==> config.mk <==
export PLATFORM = asap7
export DESIGN_NAME = usb_stdreq_decoder
export DESIGN_NICKNAME = d
export VERILOG_FILES = /design/src/rtl/usb_pkg.sv /design/src/rtl/usb_desc_lut.sv /design/src/rtl/usb_stdreq_decoder.sv
export SDC_FILE = /design/constraint.sdc
export NUM_CORES = 1
export LEC_CHECK = 0
export ABC_AREA = 0
export CAP_MARGIN = 20
export CORE_MARGIN = 1
export CORE_UTILIZATION = 55
export CORNER = TC
export DETAILED_ROUTE_END_ITERATION = 7
export DONT_BUFFER_PORTS = 1
export PLACE_DENSITY = 0.72
export SETUP_SLACK_MARGIN = 15.0
export SLEW_MARGIN = 20
export SYNTH_ARGS = -nofsm -noshare
export SYNTH_HDL_FRONTEND = slang
export SYNTH_SLANG_ARGS = --single-unit
==> constraint.sdc <==
# times in ps, capacitances in fF
create_clock -name clk -period 531 [get_ports clk]
set_input_delay 26.55 -clock clk [delete_from_list [all_inputs] [get_ports clk]]
set_output_delay 26.55 -clock clk [all_outputs]
set_load 1 [all_outputs]
==> src/rtl/usb_pkg.sv <==
// Shared definitions for the USB standard-request decoder.
//   - bRequest codes, descriptor type codes and fixed descriptor lengths
//   - SETUP packet layout (bytes in arrival order, byte 0 in the LSBs)
//   - decoder FSM state encoding
//   - clamp_len: shorten a descriptor length to the host's wLength
package usb_pkg;

    localparam int unsigned SETUP_BYTES = 8;
    localparam int unsigned SETUP_CNT_W = $clog2(SETUP_BYTES);

    localparam logic [7:0] REQ_SET_ADDRESS       = 8'h05;
    localparam logic [7:0] REQ_GET_DESCRIPTOR    = 8'h06;
    localparam logic [7:0] REQ_GET_CONFIGURATION = 8'h08;
    localparam logic [7:0] REQ_SET_CONFIGURATION = 8'h09;

    localparam logic [7:0] DESC_DEVICE = 8'h01;
    localparam logic [7:0] DESC_CONFIG = 8'h02;
    localparam logic [7:0] DESC_STRING = 8'h03;

    localparam int unsigned DEV_DESC_LEN = 18;
    localparam int unsigned STR0_LEN     = 4;

    typedef enum logic [1:0] {
        ST_IDLE,
        ST_COLLECT,
        ST_DECODE,
        ST_DRAIN
    } state_t;

    // Multi-byte fields are little-endian on the wire, so a flat byte
    // vector with byte 0 in the LSBs maps directly onto this layout.
    typedef struct packed {
        logic [15:0] w_length;
        logic [15:0] w_index;
        logic [15:0] w_value;
        logic [7:0]  b_request;
        logic [7:0]  bm_request_type;
    } setup_pkt_t;

    // Full 16-bit compare: any wLength >= 256 selects the descriptor length.
    function automatic logic [7:0] clamp_len(input logic [15:0] w_length,
                                             input logic [7:0]  len);
        return (w_length < {8'h00, len}) ? w_length[7:0] : len;
    endfunction

endpackage

==> src/rtl/usb_desc_lut.sv <==
// Descriptor lookup: maps (descriptor type, index) to a ROM window.
// Ports:
//   dtype  in  8       descriptor type (wValue high byte)
//   idx    in  8       descriptor index (wValue low byte)
//   hit    out 1       descriptor exists
//   base   out ROM_AW  ROM start address of the descriptor
//   len    out 8       full descriptor length in bytes
// Purely combinational; outputs are zero when hit is low.
module usb_desc_lut
    import usb_pkg::*;
#(
    parameter int unsigned ROM_AW     = 9,
    parameter int unsigned NUM_STR    = 4,
    parameter int unsigned DEV_BASE   = 0,
    parameter int unsigned CFG_BASE   = 24,
    parameter int unsigned CFG_LEN    = 59,
    parameter int unsigned STR_BASE   = 88,
    parameter int unsigned STR_STRIDE = 64,
    parameter int unsigned STR_LEN    = 52
) (
    input  logic [7:0]        dtype,
    input  logic [7:0]        idx,
    output logic              hit,
    output logic [ROM_AW-1:0] base,
    output logic [7:0]        len
);

    // Type/index decode into ROM window
    always_comb begin
        hit  = 1'b0;
        base = '0;
        len  = '0;
        case (dtype)
            DESC_DEVICE: begin
                hit  = 1'b1;
                base = ROM_AW'(DEV_BASE);
                len  = 8'(DEV_DESC_LEN);
            end
            DESC_CONFIG: begin
                hit  = 1'b1;
                base = ROM_AW'(CFG_BASE);
                len  = 8'(CFG_LEN);
            end
            DESC_STRING: begin
                if (32'(idx) < NUM_STR) begin
                    hit  = 1'b1;
                    base = ROM_AW'(STR_BASE + 32'(idx) * STR_STRIDE);
                    // String 0 is the LANGID table, which is shorter
                    len  = (idx == 8'd0) ? 8'(STR0_LEN) : 8'(STR_LEN);
                end
            end
            default: ;
        endcase
    end

endmodule

==> src/rtl/usb_stdreq_decoder.sv <==
// USB control-endpoint standard-request decoder.
// Collects the 8-byte SETUP packet from the RX FIFO, decodes it and drives
// the descriptor ROM window, device address and configuration value.
// Ports:
//   clk, rst          clock, synchronous active-high reset
//   setupdataactive   SETUP data phase in progress
//   empty_rx          RX FIFO empty
//   datao_rx [7:0]    RX FIFO head byte (first-word-fall-through)
//   pop_rx            consume head byte (combinational from state/empty_rx)
//   status_done       status stage ACKed (one-cycle pulse)
//   romaddr [ROM_AW]  descriptor start address
//   romnum [7:0]      bytes to send
//   devaddress [6:0]  active device address
//   cfg_value [7:0]   current configuration value
//   req_valid         one-cycle pulse: request accepted, outputs updated
//   req_stall         one-cycle pulse: request unsupported
// Build option: USB_STDREQ_CONFIG_EN enables SET/GET_CONFIGURATION;
// without it both stall and cfg_value stays 0.
module usb_stdreq_decoder
    import usb_pkg::*;
#(
    parameter int unsigned ROM_AW     = 9,
    parameter int unsigned NUM_STR    = 4,
    parameter int unsigned DEV_BASE   = 0,
    parameter int unsigned CFG_BASE   = 24,
    parameter int unsigned CFG_LEN    = 59,
    parameter int unsigned STR_BASE   = 88,
    parameter int unsigned STR_STRIDE = 64,
    parameter int unsigned STR_LEN    = 52
) (
    input  logic              clk,
    input  logic              rst,
    input  logic              setupdataactive,
    input  logic              empty_rx,
    input  logic [7:0]        datao_rx,
    output logic              pop_rx,
    input  logic              status_done,
    output logic [ROM_AW-1:0] romaddr,
    output logic [7:0]        romnum,
    output logic [6:0]        devaddress,
    output logic [7:0]        cfg_value,
    output logic              req_valid,
    output logic              req_stall
);

    localparam int unsigned SETUP_W = 8 * SETUP_BYTES;

    state_t                 state_q, state_nxt;
    logic [SETUP_CNT_W-1:0] cnt_q, cnt_nxt;
    logic [SETUP_W-1:0]     setup_q, setup_nxt;
    logic [ROM_AW-1:0]      romaddr_q, romaddr_nxt;
    logic [7:0]             romnum_q, romnum_nxt;
    logic [6:0]             devaddr_q, devaddr_nxt;
    logic [7:0]             cfg_q, cfg_nxt;
    logic                   valid_q, valid_nxt;
    logic                   stall_q, stall_nxt;
    logic [6:0]             pend_addr_q, pend_addr_nxt;
    logic                   pend_vld_q, pend_vld_nxt;

    setup_pkt_t        pkt;
    logic              lut_hit;
    logic [ROM_AW-1:0] lut_base;
    logic [7:0]        lut_len;
    logic              unused_bits;

    assign pkt = setup_pkt_t'(setup_q);

    // Recipient, direction and wIndex play no part in these requests
    assign unused_bits = ^{pkt.bm_request_type[7], pkt.bm_request_type[4:0],
                           pkt.w_index};

    // FIFO handshake
    assign pop_rx = ((state_q == ST_COLLECT) || (state_q == ST_DRAIN)) && !empty_rx;

    // Descriptor window lookup
    usb_desc_lut #(
        .ROM_AW     (ROM_AW),
        .NUM_STR    (NUM_STR),
        .DEV_BASE   (DEV_BASE),
        .CFG_BASE   (CFG_BASE),
        .CFG_LEN    (CFG_LEN),
        .STR_BASE   (STR_BASE),
        .STR_STRIDE (STR_STRIDE),
        .STR_LEN    (STR_LEN)
    ) u_desc_lut (
        .dtype (pkt.w_value[15:8]),
        .idx   (pkt.w_value[7:0]),
        .hit   (lut_hit),
        .base  (lut_base),
        .len   (lut_len)
    );

    // Next-state and registered-output logic
    always_comb begin
        state_nxt     = state_q;
        cnt_nxt       = cnt_q;
        setup_nxt     = setup_q;
        romaddr_nxt   = romaddr_q;
        romnum_nxt    = romnum_q;
        devaddr_nxt   = devaddr_q;
        cfg_nxt       = cfg_q;
        valid_nxt     = 1'b0;
        stall_nxt     = 1'b0;
        pend_addr_nxt = pend_addr_q;
        pend_vld_nxt  = pend_vld_q;

        // A SET_ADDRESS takes effect only once its status stage completes
        if (status_done && pend_vld_q) begin
            devaddr_nxt  = pend_addr_q;
            pend_vld_nxt = 1'b0;
        end

        case (state_q)
            ST_IDLE: begin
                if (setupdataactive) begin
                    cnt_nxt      = '0;
                    // Stale window must not be sent while a new request is in flight
                    romnum_nxt   = '0;
                    // A new SETUP aborts any SET_ADDRESS still awaiting status
                    pend_vld_nxt = 1'b0;
                    state_nxt    = ST_COLLECT;
                end
            end

            ST_COLLECT: begin
                if (pop_rx) begin
                    setup_nxt[{cnt_q, 3'b000} +: 8] = datao_rx;
                    cnt_nxt = cnt_q + SETUP_CNT_W'(1);
                    if (cnt_q == SETUP_CNT_W'(SETUP_BYTES - 1)) begin
                        state_nxt = ST_DECODE;
                    end
                end else if (!setupdataactive) begin
                    // Truncated packet: drop silently
                    state_nxt = ST_IDLE;
                end
            end

            ST_DECODE: begin
                state_nxt = ST_DRAIN;
                stall_nxt = 1'b1;
                // Only standard requests (type field 00) are handled
                if (pkt.bm_request_type[6:5] == 2'b00) begin
                    case (pkt.b_request)
                        REQ_GET_DESCRIPTOR: begin
                            if (lut_hit) begin
                                romaddr_nxt = lut_base;
                                romnum_nxt  = clamp_len(pkt.w_length, lut_len);
                                valid_nxt   = 1'b1;
                                stall_nxt   = 1'b0;
                            end
                        end
                        REQ_SET_ADDRESS: begin
                            pend_addr_nxt = pkt.w_value[6:0];
                            pend_vld_nxt  = 1'b1;
                            romnum_nxt    = '0;
                            valid_nxt     = 1'b1;
                            stall_nxt     = 1'b0;
                        end
`ifdef USB_STDREQ_CONFIG_EN
                        REQ_SET_CONFIGURATION: begin
                            if (pkt.w_value[7:1] == 7'd0) begin
                                cfg_nxt    = pkt.w_value[7:0];
                                romnum_nxt = '0;
                                valid_nxt  = 1'b1;
                                stall_nxt  = 1'b0;
                            end
                        end
                        REQ_GET_CONFIGURATION: begin
                            // IN path sends cfg_value; ROM window is left alone
                            romnum_nxt = clamp_len(pkt.w_length, 8'd1);
                            valid_nxt  = 1'b1;
                            stall_nxt  = 1'b0;
                        end
`else
                        REQ_SET_CONFIGURATION, REQ_GET_CONFIGURATION: ;
`endif
                        default: ;
                    endcase
                end
            end

            ST_DRAIN: begin
                // Excess bytes are popped by pop_rx until the phase ends
                if (empty_rx && !setupdataactive) begin
                    state_nxt = ST_IDLE;
                end
            end

            default: state_nxt = ST_IDLE;
        endcase
    end

    // State and output registers
    always_ff @(posedge clk) begin
        if (rst) begin
            state_q     <= ST_IDLE;
            cnt_q       <= '0;
            setup_q     <= '0;
            romaddr_q   <= '0;
            romnum_q    <= '0;
            devaddr_q   <= '0;
            cfg_q       <= '0;
            valid_q     <= 1'b0;
            stall_q     <= 1'b0;
            pend_addr_q <= '0;
            pend_vld_q  <= 1'b0;
        end else begin
            state_q     <= state_nxt;
            cnt_q       <= cnt_nxt;
            setup_q     <= setup_nxt;
            romaddr_q   <= romaddr_nxt;
            romnum_q    <= romnum_nxt;
            devaddr_q   <= devaddr_nxt;
            cfg_q       <= cfg_nxt;
            valid_q     <= valid_nxt;
            stall_q     <= stall_nxt;
            pend_addr_q <= pend_addr_nxt;
            pend_vld_q  <= pend_vld_nxt;
        end
    end

    assign romaddr    = romaddr_q;
    assign romnum     = romnum_q;
    assign devaddress = devaddr_q;
    assign cfg_value  = cfg_q;
    assign req_valid  = valid_q;
    assign req_stall  = stall_q;

endmodule

==> impl_results.md <==
- Status: finished clean
- Crit path max fanout: 8
- Worst-Margin Slew: 153 ps
- Top post-synthesis cells by area: DFFHQNx1, OA211x2, NAND2x1
- Critical-path cell list: AND4x1, AND4x1, AO221x1, OA211x2, OAI21x1, OR4x1, NAND3x1
- Number of global-route vias before repair: 3075
- Synth top area share: 0.430
- DP Worst Slack: about 200 ps
- #FFs+latches synth: 74
- Share of layout cells above drive strength 1: 0.346
- Syn Std Cell Area: 50.2 um^2
- Hold buffer count at CTS: 34
- GRT Overall Usage: 0.0819
- Final wirelength: 885 um
- Postcts setup bufs: 0
- Initial DRC count: 144
- Tcrit/Tclk final: 0.653
- Hpwl dp: around 600 um
- Max clock buf depth: 2
- Residual DRC: 0
- Warnings, synthesis: 1
- Power per standard cell area: 5980 nW/um^2
- Worst-Skew Late Latency: 68 ps
- Peak Freq: 2880 MHz
- Drt pass-1 iters: 4
- Antenna cells: 0
- Global placement routability congestion: between 0.5 and 0.6
- Leading area contributor after synthesis: DFFHQNx1
- Worst-path clk slew: 39 ps
- Area added between synthesis and finish: 9.09%
- Nets: 415
- Syn avg cell area: ~0.13 um^2
- IO buf count: 0
- CTS root buf: BUFx2
- Synth cell types: 32
- Antenna-violating nets left: 0
- Setup crit start kind: flop
- Final setup viols: 0
- CP Data Required Time: 581 ps
- Global-route wire length before repair: 1.44 mm
- Core area: roughly 90 um^2
- Leakage Power: 52.8 nW
- Slew margin rel.: 0.522
- RSZ-0062 raised after global routing: no
- Die W: 11.6 um
- Cell mode on critical path: AND4x1
- Worst vdd ir: 1850 uV
- Via Count: about 3400
- CP arrival: 397 ps
- CTS tree: done
- Post-Synthesis Cells: 383
- CTS sink cnt: 74
- CTS Buf Count: 9
- Post_cts resized: 0
- Final worst slack: 184 ps
- Routed vias/inst: just over 7
- Htree depth: 3
- HP Class: in2reg
- Kind of critical path: reg2reg
- Fraction of the yosys area taken by sequential cells: 0.430
- # rows: 35
- CP max-delay cell: DFFHQNx1
- CP endpoint kind: flop
- Hold Vio Cnt, Final: 0
- WL/cell: ~1.9 um
- Largest net degree at the start of global routing: 40
- Overflow after GRT: 0
- IO Count: 48
- Max stage delay on crit path: 65 ps
- Async set or reset register ratio after synthesis: 0
- DIE AREA: around 130 um^2
- Die Ht: 11.6 um
- Minimum clock period: 347 ps
- Setup TNS Final: 0 ps
- Max Slew Vio Count: 0
- Max-cap violations: 0
- Max Clock Skew: 8.25 ps
- Starting density of the core: 0.559
- Top_reg_cell synth: DFFHQNx1
## layout make-up
cell class | instances | area [um^2]
repair buffers | 35 | 2.57
clock inverters | 2 | 0.190
multi-input cells | 227 | 23.7
inverters | 41 | 1.79
well taps | 70 | 2.04
clock buffers | 14 | 2.25
tie cells | 14 | 0.612
flip-flops and latches | 74 | 21.6
fillers | 501 | 35.1
## cell usage after synthesis (2+ instances only)
| cell | instances |
|---|---|
| DFFHQNx1 | 74 |
| NAND2x1 | 61 |
| OA211x2 | 61 |
| INVx1 | 41 |
| BUFx2 | 35 |
| OR3x1 | 16 |
| OA21x2 | 10 |
| AO21x1 | 9 |
| NOR2x1 | 8 |
| AND4x1 | 7 |
| AOI21x1 | 7 |
| AND2x2 | 6 |
| AND3x1 | 6 |
| AND5x1 | 6 |
| OR4x1 | 6 |
| BUFx3 | 4 |
| OR2x2 | 4 |
| NAND3x1 | 3 |
| OAI21x1 | 3 |
| AO31x2 | 2 |
| AO32x1 | 2 |
| OR5x1 | 2 |
## worst paths after layout
kind,slack [ps],cells past startpoint,from,endpoint
min reg2reg,62,2,romnum[2],romnum[2]
min,8,4,setupdataactive,state_q[1]
max,184,7,pkt[27],romnum[3]
max reg2reg,184,7,pkt[27],romnum[3]
## power by group
part | switching (W) | total [W] | internal (W)
Sequential | 0.00000127 | 0.000166 | 0.000165
Clock | 0.0000618 | 0.000146 | 0.0000845
Combinational | 0.00000904 | 0.0000149 | 0.00000587
Total | 0.0000721 | 0.000327 | 0.000255
## layer usage
metal / vias to the layer above / global-route usage / routed length (um)
M1: 1344 / - / -
M2: 1803 / 0.193 / 354
M3: 203 / 0.158 / 418
M4: 34 / 0.0271 / 87
M5: 0 / 0.0225 / 25
M6: 0 / 0 / 0
M7: - / 0 / 0
## logic make-up (layout without fill, tap and decap cells)
| kind of cell | after synthesis | after routing | synth area share |
|---|---|---|---|
| xor gates and xnor gates | 2 | 2 | 0.00639 |
| buffers and inverters | 81 | 92 | 0.0965 |
| DFF | 74 | 74 | 0.430 |
| AOI/OAI and AO/OA | 97 | 97 | 0.225 |
| and+or+nand+nor | 128 | 128 | 0.241 |
| other | 1 | 14 | 0.000872 |
## flip-flops by register name, indices dropped and copies added (netlist names)
register     count
devaddress       7
romnum           6
state_q          2
req_valid        1
pkt             42
pend_vld_q       1
cnt_q            3
pend_addr_q      7
req_stall        1
romaddr          4
## per-stage QoR
| step | util | total power [W] | hold WS (ps) | instances | area (um^2) |
|---|---|---|---|---|---|
| after CTS | 0.610 | 0.000327 | 6.61 | 477 | 54.7 |
| final | 0.610 | 0.000327 | 8.11 | 477 | 54.7 |
| after detailed placement | 0.555 | 0.000183 | 23.4 | 427 | 49.8 |
| after global routing | 0.610 | 0.000334 | 4.26 | 477 | 54.7 |
| after floorplan | - | 0.000186 | 44.4 | 396 | 50.8 |
| after global placement | 0.555 | 0.000183 | 23.0 | 427 | 49.8 |
## placed cells by master (no fill, tap or decap), types with 2 or more instances in the layout
master	Yosys	final
AND2x2	6	6
AND3x1	6	6
AND4x1	7	7
AND5x1	6	6
AO21x1	9	9
AO31x2	2	2
AO32x1	2	2
AOI21x1	7	7
BUFx2	35	44
BUFx24	0	3
DFFHQNx1	74	74
INVx1	41	41
NAND2x1	61	61
NAND3x1	3	3
NOR2x1	8	8
OA211x2	61	61
OA21x2	10	10
OAI21x1	3	3
OR2x2	4	4
OR3x1	16	16
OR4x1	6	6
OR5x1	2	2
TIELOx1	1	14
## critical path: cells and delay by family (launching register included)
| kind | cells | cell delay, ps |
|---|---|---|
| and+or+nand+nor | 4 | 164 |
| DFF | 1 | 65 |
| AOI/OAI and AO/OA | 3 | 101 |
(Power assumes the default switching activity.)
